File: src/rtl/event_generator.sv
// Event generator: bursts of rectangular pulses between two signed levels.
// A trigger rising edge starts a burst of `count` pulses (0 = continuous);
// each pulse is w cycles at high_level followed by p-w cycles at low_level.
module event_generator #(
  parameter int DW = 16,
  parameter int CW = 16
) (
  input  logic                 clk,
  input  logic                 reset,
  input  logic                 trig,
  input  logic                 stop,
  input  logic [CW-1:0]        period,
  input  logic [CW-1:0]        width,
  input  logic [CW-1:0]        count,
  input  logic signed [DW-1:0] high_level,
  input  logic signed [DW-1:0] low_level,
  output logic signed [DW-1:0] dout,
  output logic                 marker,
  output logic                 busy,
  output logic                 done,
  output logic [CW-1:0]        emitted
);

  typedef enum logic [1:0] {S_IDLE, S_HIGH, S_LOW} state_t;

  state_t               r_state;
  logic                 r_trig_q;
  logic [CW-1:0]        r_cnt;
  logic [CW-1:0]        r_w_m1;
  logic [CW-1:0]        r_l_m1;
  logic [CW-1:0]        r_count;
  logic signed [DW-1:0] r_high;
  logic signed [DW-1:0] r_low;
  logic signed [DW-1:0] r_dout;
  logic                 r_marker;
  logic                 r_busy;
  logic                 r_done;
  logic [CW-1:0]        r_emitted;

  logic                 w_trig_edge;
  logic [CW-1:0]        w_w_eff;
  logic [CW-1:0]        w_w_m1;
  logic [CW-1:0]        w_l_m1;
  logic                 w_more;

  assign w_trig_edge = trig & ~r_trig_q;

  // Phase reload values are stored minus one so the down-counter ends at 0.
  // p = max(period, w+1) means the low phase is period-w when period > w,
  // else exactly 1 cycle; computing it this way never needs a CW+1 bit sum.
  assign w_w_eff = (width == '0) ? CW'(1) : width;
  assign w_w_m1  = w_w_eff - CW'(1);
  assign w_l_m1  = (period > w_w_eff) ? (period - w_w_eff - CW'(1)) : '0;

  // Another pulse is due at the end of LOW in continuous mode or while short of count
  assign w_more = (r_count == '0) || (r_emitted < r_count);

  // Main FSM; every output is a register updated here
  always_ff @(posedge clk or negedge reset) begin
    if (!reset) begin
      r_state   <= S_IDLE;
      r_trig_q  <= 1'b1;  // a trig held high through reset must not look like an edge
      r_cnt     <= '0;
      r_w_m1    <= '0;
      r_l_m1    <= '0;
      r_count   <= '0;
      r_high    <= '0;
      r_low     <= '0;
      r_dout    <= '0;
      r_marker  <= 1'b0;
      r_busy    <= 1'b0;
      r_done    <= 1'b0;
      r_emitted <= '0;
    end else begin
      r_trig_q <= trig;
      r_done   <= 1'b0;
      if (stop) begin
        // Abort wins over everything, including a same-cycle trigger; emitted is kept
        r_state  <= S_IDLE;
        r_dout   <= low_level;
        r_marker <= 1'b0;
        r_busy   <= 1'b0;
      end else begin
        case (r_state)
          S_IDLE: begin
            r_dout   <= low_level;
            r_marker <= 1'b0;
            r_busy   <= 1'b0;
            if (w_trig_edge) begin
              r_w_m1    <= w_w_m1;
              r_l_m1    <= w_l_m1;
              r_count   <= count;
              r_high    <= high_level;
              r_low     <= low_level;
              r_cnt     <= w_w_m1;
              r_state   <= S_HIGH;
              r_dout    <= high_level;
              r_marker  <= 1'b1;
              r_busy    <= 1'b1;
              r_emitted <= CW'(1);
            end
          end
          S_HIGH: begin
            if (r_cnt == '0) begin
              r_state  <= S_LOW;
              r_cnt    <= r_l_m1;
              r_dout   <= r_low;
              r_marker <= 1'b0;
            end else begin
              r_cnt <= r_cnt - CW'(1);
            end
          end
          S_LOW: begin
            if (r_cnt == '0) begin
              if (w_more) begin
                r_state   <= S_HIGH;
                r_cnt     <= r_w_m1;
                r_dout    <= r_high;
                r_marker  <= 1'b1;
                // saturate in continuous mode; finite bursts never reach all-ones here
                if (r_emitted != '1) r_emitted <= r_emitted + CW'(1);
              end else begin
                r_state  <= S_IDLE;
                r_dout   <= low_level;
                r_marker <= 1'b0;
                r_busy   <= 1'b0;
                r_done   <= 1'b1;
              end
            end else begin
              r_cnt <= r_cnt - CW'(1);
            end
          end
          default: begin
            r_state  <= S_IDLE;
            r_dout   <= low_level;
            r_marker <= 1'b0;
            r_busy   <= 1'b0;
          end
        endcase
      end
    end
  end

  assign dout    = r_dout;
  assign marker  = r_marker;
  assign busy    = r_busy;
  assign done    = r_done;
  assign emitted = r_emitted;

endmodule

File: config.mk
export PLATFORM = asap7
export DESIGN_NAME = event_generator
export DESIGN_NICKNAME = d
export VERILOG_FILES = /design/src/rtl/event_generator.sv
export SDC_FILE = /design/constraint.sdc
export NUM_CORES = 1
export LEC_CHECK = 0
export BUFFER_PORTS_ARGS = -buffer_cell BUFx2_ASAP7_75t_R
export CAP_MARGIN = 20
export CORE_UTILIZATION = 50
export CORNER = BC
export DETAILED_ROUTE_END_ITERATION = 8
export PLACE_DENSITY = 0.77
export RECOVER_POWER = 50
export SYNTH_ARGS = -nofsm -noshare
export SYNTH_HDL_FRONTEND = slang
export SYNTH_SLANG_ARGS = --single-unit
export TNS_END_PERCENT = 1
File: constraint.sdc
# times in ps, capacitances in fF
create_clock -name clk -period 359 [get_ports clk]
set_clock_uncertainty 20 [all_clocks]
set_input_delay 107.7 -clock clk [delete_from_list [all_inputs] [get_ports clk]]
set_output_delay 107.7 -clock clk [all_outputs]
set_load 2 [all_outputs]
==> run summary, run 1 <==
====================================================================================
Simple-gate portion of the synthesized area                                    18.6%
Cell-by-cell listing of the critical path                               OR4x1 > OR5x1 > OR5x1 > OR4x1 > OA21x2 > AO31x2 > NAND3x1 > BUFx3 > OAI22x1
Post-synth top cells                                                    DFFASRHQNx1 (134), INVx1 (124), AO21x1 (107)
Antenna viol nets, final                                                           0
Capturing element type of the critical path                                 register
Synthesized-area fraction occupied by xor and xnor cells                       6.05%
Clock root cell                                                                BUFx4
Type of element launching the critical path                                 register
Reg2Reg Setup Slack                                                             8 ps
Die outline area                                                            346 um^2
Most area-hungry cell type in the Yosys netlist                          DFFASRHQNx1
Clock-pin transition on the worst setup and hold timing paths                  13 ps
Largest fanout on the critical path                                               17
Grt total ovfl                                                                     0
Proportion of netlist area held by the largest area contributor                36.9%
Number of buffers on the longest clock path                                        2
Clock Latency Late Sink                                                        63 ps
Port-buffer cells                                                                118
Worst slew margin                                                              50.3%
Hold Path Cell Cnt                                                                 1
Starting Density                                                               50.6%
Post-CTS setup buffers                                                             0
Final min period                                                              351 ps
Last element of the critical path                                       emitted[14]$_DFFE_PN0P_
Antenna cells                                                                      0
Mapped Area                                                                 138 um^2
Tightest Pin Transition                                                       159 ps
Average routed wire per standard cell                                        2.21 um
Starting DRT DRC Count                                                           334
Fmax achieved                                                               2850 MHz
Nets@finish                                                                    1,369
Count of cells resized by post-cts repair                                          0
Cells after Synth                                                              1,011
DPL Wire Length                                                              2350 um
Type of the worst setup path                                            register to register
Stage delay of the slowest cell on the critical path                           45 ps
Vias per cell                                                                   7.69
Flip-flop and latch count after synthesis                                        134
Cell count after placement                                                     1,387
Wire length after detailed routing                                           3140 um
RR Endpoint                                                             emitted[14]$_DFFE_PN0P_
Launching element of the worst setup path                               emitted[3]$_DFFE_PN0P_
Die span in y                                                                18.6 um
Total number of placement rows                                                    61
Top metal layer carrying routed signals                                           M5
Gate family responsible for the most delay along the worst path         simple AND/OR/NAND/NOR gates
Vias in the first global route                                                 9,798
Data arrival time of the critical path                                        384 ps
Fraction of the cycle the final worst path needs                               97.6%
Growth of design area from synthesis to finish                                 17.8%
Final hold slack                                                             18.9 ps
Sum Neg Setup Slack                                                             0 ps
Clock tree from TritonCTS                                                       done
Number of max-slew violations in the final report                                  0
Power per cell area                                                     12,300 mW/mm^2
Count of buffering cells on the critical path with inverters included              1
Fraction of final layout cells with drive strength greater than 1              35.5%
Die Span X                                                                   18.6 um
Placeable core region                                                       272 um^2
Count of cell instances traversed by the critical path                             9
Number of maximum-capacitance violations                                           0
Wire length on M2                                                            1120 um
Cell types occupying the most area after synthesis                      DFFASRHQNx1 (37%), AO21x1 (6.8%), XNOR2x2 (5.6%), OA21x2 (4.4%), INVx1 (3.9%)
Routed length on M4                                                           362 um
Pre-antenna DRT Iters                                                              4
Complex-gate fraction of the synthesized area                                  30.0%
Largest net degree at the start of global routing                                 42
Portion of the post-synthesis area used by sequential elements                 36.9%
H-tree levels                                                                      4
Vias post-DR                                                                   10.9k
Path category of the worst min-delay check                              register to register
Number of buffers created by CTS                                                  17
Mean area per synthesized cell                                            0.136 um^2
M3 wire length                                                               1570 um
Cell with the largest stage delay on the worst path                            OR5x1
# hold bufs at CTS                                                                 0
Clk sinks                                                                        134
# DRC                                                                              0
Unrepaired setup endpoints after global routing                                false
Setup-violating endpoint count in the final report                                 0
Leakage dissipation                                                        0.0848 uW
Top flip-flop cell by instance count after synthesis                     DFFASRHQNx1
Startpoint of the worst-slack reg-to-reg timing path                    emitted[3]$_DFFE_PN0P_
Req. time, crit path                                                          393 ps
Yosys warnings                                                                     1
Async set or reset register ratio after synthesis                               100%
Run status                                                              finished, final reports clean
Cell count of the worst reg-to-reg path                                            9
Adder-cell share of the synthesized area                                       1.29%
Number of hold violations in the final report                                      0
Unique cell type count in the Yosys netlist                                       40
Total Routing Usage GR                                                         10.9%
First-pass GRT wire length                                                   4950 um
Fin cells                                                                      1,419
Most repeated cell in the gate-level netlist after synthesis             DFFASRHQNx1
Placer's final routability congestion estimate                                 0.560
I/O Pins                                                                         119
Main combinational cell family by area after synthesis                  compound AO/OA/AOI/OAI gates
Peak VDD IR                                                                0.00594 V
====================================================================================
## final cells by class
class                           count  area (um^2)
Clock buffer                       18         3.54
Clock inverter                     14         2.01
Fill cell                        1420          110
Inverter                          124         5.42
Multi-Input combinational cell    693         77.0
Sequential cell                   134         50.8
Tap cell                          122         3.56
Tie cell                          134         5.86
Timing Repair Buffer              180         14.1
## logic make-up after synthesis
kind of cell | after synthesis
AOI/OAI and AO/OA | 352
xor gates and xnor gates | 52
adders and majority gates | 13
buffers and inverters | 183
DFF | 134
other | 1
and+or+nand+nor | 276
## stage by stage
stage	area [um^2]	total power [uW]	setup slack (ps)	util, %
2_1_floorplan	144	1300	-31.2	-
3_3_place_gp	157	1420	-35.3	57.7
3_5_place_dp	157	1430	-36.1	57.7
4_1_cts	163	2000	12.1	59.7
5_1_grt	162	2060	1.37	59.6
6_report	162	2000	8.47	59.6
## state kept, by name, indices dropped and copies added (netlist names), 2 cells and up
register / count
r_high: 16
r_w_m1: 16
r_low: 16
r_state: 2
r_cnt: 16
r_count: 16
r_l_m1: 16
emitted: 16
dout: 16
## how the worst min path moves through the flow
stage,startpoint,endpoint,slack (ps)
after floorplan,r_l_m1[10]$_DFFE_PN0P_,r_l_m1[10]$_DFFE_PN0P_,17
after global placement,dout[10]$_DFFE_PN0P_,dout[10]$_DFFE_PN0P_,18
after detailed placement,dout[0]$_DFFE_PN0P_,dout[0]$_DFFE_PN0P_,19
after CTS,dout[0]$_DFFE_PN0P_,dout[0]$_DFFE_PN0P_,19
after global routing,dout[0]$_DFFE_PN0P_,dout[0]$_DFFE_PN0P_,20
final,dout[0]$_DFFE_PN0P_,dout[0]$_DFFE_PN0P_,19
## worst register-to-register path, stage by stage (launching register included)
cell,delay [ps]
DFFASRHQNx1,44
OR4x1,42
OR5x1,46
OR5x1,39
OR4x1,28
OA21x2,18
AO31x2,30
NAND3x1,37
BUFx3,27
OAI22x1,11
## per-layer routing
metal | vias to the layer above | GRT usage [%]
M1 | 4050 | -
M2 | 5970 | 26.4
M3 | 821 | 22.5
M4 | 78 | 2.07
M5 | 0 | 2.69
M6 | 0 | 0
M7 | - | 0
## cell usage in the layout, fill, tap and decap left out, types with 5 or more instances in the layout
cell type    instances
AO222x2              9
BUFx2              123
OR4x1               13
OA222x2              7
AOI22x1             16
AO21x1             107
INVx1              124
AND3x1              57
MAJx2               12
AO221x1             21
AO32x1               7
OA211x2             37
XNOR2x2             48
OA22x2               5
OR2x2               14
TIEHIx1            134
OR3x1               20
AND5x1               9
BUFx3               55
AOI21x1             12
NAND3x1              5
AND2x2              43
AO22x1               9
OAI21x1             18
AND4x1              23
NOR2x1              44
OAI22x1             31
OA21x2              60
INVx5                7
NAND2x1             41
BUFx10              16
DFFASRHQNx1        134
## where the power goes
part / internal, uW / switching, uW / total, uW / leakage [uW]
Clock: 304 / 267 / 571 / 0.00445
Sequential: 639 / 118 / 757 / 0.0153
Combinational: 359 / 313 / 672 / 0.0651
Note: power is estimated with default switching activity, not from simulation.
==> inputs of run 2 (changes only) <==
--- a/config.mk
+++ b/config.mk
@@ -10,7 +10,7 @@
 export CORE_UTILIZATION = 50
 export CORNER = BC
 export DETAILED_ROUTE_END_ITERATION = 8
-export PLACE_DENSITY = 0.77
+export PLACE_DENSITY = 0.78
 export RECOVER_POWER = 50
 export SYNTH_ARGS = -nofsm -noshare
 export SYNTH_HDL_FRONTEND = slang
==> run 2 against run 1 <==
Effect of this change: cell count is essentially flat; critical path depth decreased by 2; utilization is 0.12 points lower; critical endpoint is now r_count[2]$_DFFE_PN0P_; die area stayed put; largest power group unchanged; design area down 0.20%; worst hold slack better by 0.26 ps; non-clock buffer count is 1 lower.
==> run summary, run 2 (synthesis gave the netlist of run 1 again) <==
====================================================================================
Average routed wire per standard cell                                        2.21 um   about the same
Type of element launching the critical path                                 register   unchanged
Reg2Reg Setup Slack                                                            22 ps   was 8 ps
Gate family responsible for the most delay along the worst path         buffers and inverters   was simple AND/OR/NAND/NOR gates
Fraction of the cycle the final worst path needs                               93.9%   was 97.6%
Clock root cell                                                                BUFx4   unchanged
Count of buffering cells on the critical path with inverters included              3   was 1
Origin of the worst min-delay path                                      r_l_m1[0]$_DFFE_PN0P_   was dout[0]$_DFFE_PN0P_
Worst Setup Slack post-DPL                                                  -36.8 ps   was -36.1 ps
Number of maximum-capacitance violations                                           0   unchanged
Pre-antenna DRT Iters                                                              5   was 4
Setup-violating endpoint count in the final report                                 0   unchanged
Grt total ovfl                                                                     0   unchanged
DPL Wire Length                                                              2330 um   was 2350 um
Die outline area                                                            346 um^2   unchanged
Final min period                                                              337 ps   was 351 ps
Fmax achieved                                                               2970 MHz   was 2850 MHz
RR Endpoint                                                             r_count[2]$_DFFE_PN0P_   was emitted[14]$_DFFE_PN0P_
Vias in the first global route                                                 9,971   was 9,798
Clock-pin transition on the worst setup and hold timing paths                  13 ps   about the same
Total Routing Usage GR                                                         10.9%   about the same
Clock Latency Late Sink                                                        63 ps   about the same
Vias post-DR                                                                   11.1k   was 10.9k
Clk sinks                                                                        134   unchanged
Hold Path Cell Cnt                                                                 1   unchanged
Type of the worst setup path                                            register to register   unchanged
Antenna cells                                                                      0   unchanged
Placeable core region                                                       272 um^2   unchanged
Port-buffer cells                                                                118   unchanged
Total area of multi-input combinational cells                              77.0 um^2   unchanged
Growth of design area from synthesis to finish                                 17.5%   was 17.8%
Cell with the largest stage delay on the worst path                            BUFx2   was OR5x1
Crit-path most repeated cell                                                   BUFx2
Number of max-slew violations in the final report                                  0   unchanged
Hold EP                                                                 r_l_m1[0]$_DFFE_PN0P_   was dout[0]$_DFFE_PN0P_
Most used cells in the layout excluding fill and tap cells              DFFASRHQNx1 (134), TIEHIx1 (134), BUFx2 (125)   was DFFASRHQNx1 (134), TIEHIx1 (134), INVx1 (124)
Fraction of final layout cells with drive strength greater than 1              35.5%   about the same
Post-place instance area                                                    157 um^2   about the same
Number of hold violations in the final report                                      0   unchanged
Starting DRT DRC Count                                                           316   was 334
Data arrival time of the critical path                                        365 ps   was 384 ps
Cell count of the worst reg-to-reg path                                            7   was 9
Cell-by-cell listing of the critical path                               BUFx2 > AND4x1 > BUFx2 > NAND2x1 > BUFx2 > NAND2x1 > OA21x2   was OR4x1 > OR5x1 > OR5x1 > OR4x1 > OA21x2 > AO31x2 > NAND3x1 > BUFx3 > OAI22x1
Vias per cell                                                                   7.81   was 7.69
Number of fill cells in the layout                                             1,422   was 1,420
# DRC                                                                              0   unchanged
Final non-filler cell area                                                  162 um^2   about the same
Total number of placement rows                                                    61   unchanged
H-tree levels                                                                      4   unchanged
Setup ws final                                                               21.8 ps   was 8.47 ps
Number of buffers created by CTS                                                  17   unchanged
Antenna viol nets, final                                                           0   unchanged
Leakage dissipation                                                        0.0847 uW   was 0.0848 uW
Die Span X                                                                   18.6 um   unchanged
I/O Pins                                                                         119   unchanged
Clock tree from TritonCTS                                                       done   unchanged
Core Util, Final                                                               59.5%   was 59.6%
Unrepaired setup endpoints after global routing                                false   unchanged
Startpoint of the worst-slack reg-to-reg timing path                    r_state[1]$_DFFE_PN0P_   was emitted[3]$_DFFE_PN0P_
Worst slew margin                                                              32.7%   was 50.3%
# hold bufs at CTS                                                                 0   unchanged
First-pass GRT wire length                                                   4940 um   was 4950 um
Count of cells resized by post-cts repair                                          0   unchanged
Wire length after detailed routing                                           3130 um   was 3140 um
Post-CTS setup buffers                                                             0   unchanged
Largest net degree at the start of global routing                                 60   was 42
Stage delay of the slowest cell on the critical path                           65 ps   was 45 ps
Starting Density                                                               50.6%   unchanged
Tightest Pin Transition                                                       215 ps   was 159 ps
Placer's final routability congestion estimate                                 0.567   was 0.560
Combined flip-flop and latch cell area                                     50.8 um^2   unchanged
Req. time, crit path                                                          386 ps   was 393 ps
Path category of the worst min-delay check                              register to register   unchanged
Pwr Total                                                                    2010 uW   was 2000 uW
Count of cell instances traversed by the critical path                             7   was 9
Die span in y                                                                18.6 um   unchanged
Power per cell area                                                     12,400 mW/mm^2   was 12,300 mW/mm^2
Run status                                                              finished, final reports clean   unchanged
Nets@finish                                                                    1,368   was 1,369
Capturing element type of the critical path                                 register   unchanged
Peak VDD IR                                                                0.00539 V   was 0.00594 V
Number of buffers on the longest clock path                                        2   unchanged
Largest fanout on the critical path                                               48   was 17
====================================================================================
[run 2: changes by cell type in the layout (fill, tap and decap cells not counted)]
| cell | delta |
|---|---|
| BUFx6f | -1 |
| BUFx3 | -1 |
| BUFx2 | +2 |
| INVx5 | -2 |
| INVx4 | +1 |
| BUFx12 | +1 |
| CKINVDCx6p67 | -1 |
[run 2: how the worst max path moves through the flow]
stage	startpoint	slack [ps]	to
after CTS	width[7]	24	r_l_m1[14]$_DFFE_PN0P_
final	r_state[1]$_DFFE_PN0P_	22	r_count[2]$_DFFE_PN0P_
after global routing	r_state[1]$_DFFE_PN0P_	13	r_count[2]$_DFFE_PN0P_
after floorplan	width[7]	-31	r_l_m1[14]$_DFFE_PN0P_
after detailed placement	width[7]	-37	r_l_m1[14]$_DFFE_PN0P_
after global placement	width[7]	-35	r_l_m1[14]$_DFFE_PN0P_
[run 2: per-layer routing]
metal	up-vias	wire length [um]	part of all wire [%]	global-route usage, %
M4	79	373	12	2.41
M2	6102	1100	35	25.9
M3	841	1580	50	22.7
M5	0	74	2.4	2.44
M7	-	0	0	0
M1	4048	-	-	-
M6	0	0	0	0
[run 2: cell type report]
type	count	area share, %
repair buffers	179	8.59
well taps	122	2.20
inverters	124	3.35
flip-flops and latches	134	31.4
clock buffers	20	2.38
clock inverters	12	0.954
tie cells	134	3.62
multi-input cells	693	47.6
[run 2: where the power goes]
part / total [uW] / leakage (uW) / switching (uW) / internal (uW)
Combinational: 679 / 0.0649 / 318 / 360
Sequential: 752 / 0.0153 / 113 / 640
Clock: 577 / 0.00450 / 256 / 320
[run 2: per-stage QoR]
stage | hold WS (ps) | instances | setup TNS, ps
after floorplan | 17.0 | 1144 | -67.1
after global placement | 18.5 | 1386 | -86.1
after detailed placement | 18.9 | 1386 | -92.5
after CTS | 19.1 | 1418 | 0
after global routing | 20.5 | 1418 | 0
final | 19.2 | 1418 | 0
==> inputs of run 3 (changes only) <==
--- a/config.mk
+++ b/config.mk
@@ -7,10 +7,11 @@
 export LEC_CHECK = 0
 export BUFFER_PORTS_ARGS = -buffer_cell BUFx2_ASAP7_75t_R
 export CAP_MARGIN = 20
-export CORE_UTILIZATION = 50
+export CORE_UTILIZATION = 54
 export CORNER = BC
 export DETAILED_ROUTE_END_ITERATION = 8
-export PLACE_DENSITY = 0.78
+export MAX_ROUTING_LAYER = M5
+export PLACE_DENSITY = 0.83
 export RECOVER_POWER = 50
 export SYNTH_ARGS = -nofsm -noshare
 export SYNTH_HDL_FRONTEND = slang
==> run 3 against run 2 <==
Effect of this change: sequential share of layout area is 0.057 points higher; global-route usage is 4.1 points higher; die area is 6.6% lower; routed wire length is 1.6% lower; worst setup slack worse by 10 ps; critical path depth is 2 higher; first-iteration DRC count is 0.32% higher; via count is 1.8% lower; critical path type unchanged; critical endpoint is now emitted[6]$_DFFE_PN0P_; largest power group unchanged.
==> run summary, run 3 (synthesis gave the netlist of run 1 again) <==
====================================================================================
Clock tree from TritonCTS                                                       done   unchanged
Power per cell area                                                     12,400 mW/mm^2   about the same
Leakage dissipation                                                        0.0848 uW   was 0.0847 uW
Pre-antenna DRT Iters                                                              4   was 5
Average routed wire per standard cell                                        2.18 um   was 2.21 um
Die span in y                                                                18.0 um   was 18.6 um
Total Routing Usage GR                                                         15.1%   was 10.9%
Run status                                                              finished, final reports clean   unchanged
H-tree levels                                                                      4   unchanged
Antenna cells                                                                      0   unchanged
Starting DRT DRC Count                                                           317   was 316
Routed length on M4                                                           384 um   was 373 um
Capturing element type of the critical path                                 register   unchanged
Grt total ovfl                                                                     0   unchanged
Reg2Reg Setup Slack                                                            12 ps   was 22 ps
Type of element launching the critical path                                 register   unchanged
Data arrival time of the critical path                                        381 ps   was 365 ps
First-pass GRT wire length                                                   4920 um   was 4940 um
Sum Neg Setup Slack                                                             0 ps   unchanged
Number of buffers created by CTS                                                  17   unchanged
Worst Setup Slack post-DPL                                                  -35.4 ps   was -36.8 ps
Port-buffer cells                                                                118   unchanged
Final min period                                                              347 ps   was 337 ps
Largest fanout on the critical path                                               17   was 48
Final non-filler cell area                                                  162 um^2   about the same
Die outline area                                                            323 um^2   was 346 um^2
Wire length on M2                                                            1080 um   was 1100 um
Path category of the worst min-delay check                              register to register   unchanged
Unrepaired setup endpoints after global routing                                false   unchanged
Growth of design area from synthesis to finish                                 17.3%   was 17.5%
Number of buffers on the longest clock path                                        2   unchanged
Starting Density                                                               55.2%   was 50.6%
Setup ws final                                                               11.5 ps   was 21.8 ps
Setup-violating endpoint count in the final report                                 0   unchanged
Number of fill cells in the layout                                             1,266   was 1,422
Post-place instance area                                                    157 um^2   about the same
Clk sinks                                                                        134   unchanged
Nets@finish                                                                    1,367   was 1,368
Most used cells in the layout excluding fill and tap cells              DFFASRHQNx1 (134), TIEHIx1 (134), INVx1 (124), BUFx2 (124), AO21x1 (107)   was DFFASRHQNx1 (134), TIEHIx1 (134), BUFx2 (125)
Clock root cell                                                                BUFx4   unchanged
Die Span X                                                                   18.0 um   was 18.6 um
Number of max-slew violations in the final report                                  0   unchanged
Vias in the first global route                                                 9,857   was 9,971
Number of maximum-capacitance violations                                           0   unchanged
Gate family responsible for the most delay along the worst path         simple AND/OR/NAND/NOR gates   was buffers and inverters
Vias post-DR                                                                   10.9k   was 11.1k
Pwr Total                                                                    2010 uW   about the same
Fraction of final layout cells with drive strength greater than 1              35.5%   about the same
Number of hold violations in the final report                                      0   unchanged
Placer's final routability congestion estimate                                 0.646   was 0.567
I/O Pins                                                                         119   unchanged
Fraction of the cycle the final worst path needs                               96.8%   was 93.9%
Peak VDD IR                                                                0.00594 V   was 0.00539 V
Clock-pin transition on the worst setup and hold timing paths                  13 ps   about the same
Combined flip-flop and latch cell area                                     50.8 um^2   unchanged
Total area of multi-input combinational cells                              77.2 um^2   was 77.0 um^2
DPL Wire Length                                                              2330 um   about the same
Wire length after detailed routing                                           3080 um   was 3130 um
Cell with the largest stage delay on the worst path                      DFFASRHQNx1   was BUFx2
Cell-by-cell listing of the critical path                               OR4x1 > OR5x1 > OR5x1 > OR4x1 > OA21x2 > AO31x2 > NAND3x2 > BUFx3 > OAI22x1   was BUFx2 > AND4x1 > BUFx2 > NAND2x1 > BUFx2 > NAND2x1 > OA21x2
Vias per cell                                                                   7.71   was 7.81
Cell count after placement                                                     1,379   was 1,386
Clock Latency Late Sink                                                        63 ps   about the same
Req. time, crit path                                                          393 ps   was 386 ps
Placeable core region                                                       249 um^2   was 272 um^2
Largest net degree at the start of global routing                                 53   was 60
Tightest Pin Transition                                                       171 ps   was 215 ps
Fin cells                                                                      1,411   was 1,418
Type of the worst setup path                                            register to register   unchanged
Post-CTS setup buffers                                                             0   unchanged
Worst slew margin                                                              46.5%   was 32.7%
M3 wire length                                                               1530 um   was 1580 um
Fmax achieved                                                               2880 MHz   was 2970 MHz
Stage delay of the slowest cell on the critical path                           52 ps   was 65 ps
Antenna viol nets, final                                                           0   unchanged
Count of buffering cells on the critical path with inverters included              1   was 3
# DRC                                                                              0   unchanged
Total number of placement rows                                                    58   was 61
# hold bufs at CTS                                                                 0   unchanged
====================================================================================
run 3: timing repair:
action | 4_1_cts | 5_1_grt
endpoints found under the setup margin | 0 | 1
gates resized for setup | 0 | 1
hold endpoints to repair | 0 | 0
run 3: path summary, 6_finish.rpt:
path                                        start                 endpoint  cells after the start
max                        emitted[3]$_DFFE_PN0P_   emitted[6]$_DFFE_PN0P_                      9
min                        r_l_m1[12]$_DFFE_PN0P_   r_l_m1[12]$_DFFE_PN0P_                      1
max reg2reg                emitted[3]$_DFFE_PN0P_   emitted[6]$_DFFE_PN0P_                      9
min reg2reg                r_l_m1[12]$_DFFE_PN0P_   r_l_m1[12]$_DFFE_PN0P_                      1
max in group asynchronous                   reset  emitted[11]$_DFFE_PN0P_                      2
min in group asynchronous                   reset   r_high[11]$_DFFE_PN0P_                      1
run 3: metrics by stage:
| stage | hold slack [ps] | utilization [%] |
|---|---|---|
| after floorplan | 17.0 | - |
| after detailed placement | 18.8 | 62.8 |
| after global placement | 18.4 | 62.8 |
| final | 18.7 | 64.8 |
| after CTS | 19.1 | 64.9 |
| after global routing | 21.3 | 64.8 |
run 3: metal layers:
metal  GRT usage (%)  part of all wire (%)
M7                 -                     0
M2              27.9                    35
M5              2.70                   2.8
M4              2.16                    12
M6                 -                     0
M3              23.8                    50
run 3: area by class of cell:
cell class	instances	area share, %
Timing Repair Buffer	178	8.56
Tap cell	116	2.09
Tie cell	134	3.62
Multi-Input combinational cell	693	47.7
Inverter	124	3.35
Clock buffer	20	2.42
Sequential cell	134	31.4
Clock inverter	12	0.812
run 3: power breakdown:
| group | switching (uW) | leakage (uW) | total (uW) | internal (uW) |
|---|---|---|---|---|
| Combinational | 314 | 0.0650 | 672 | 358 |
| Sequential | 118 | 0.0153 | 757 | 639 |
| Clock | 254 | 0.00455 | 579 | 325 |
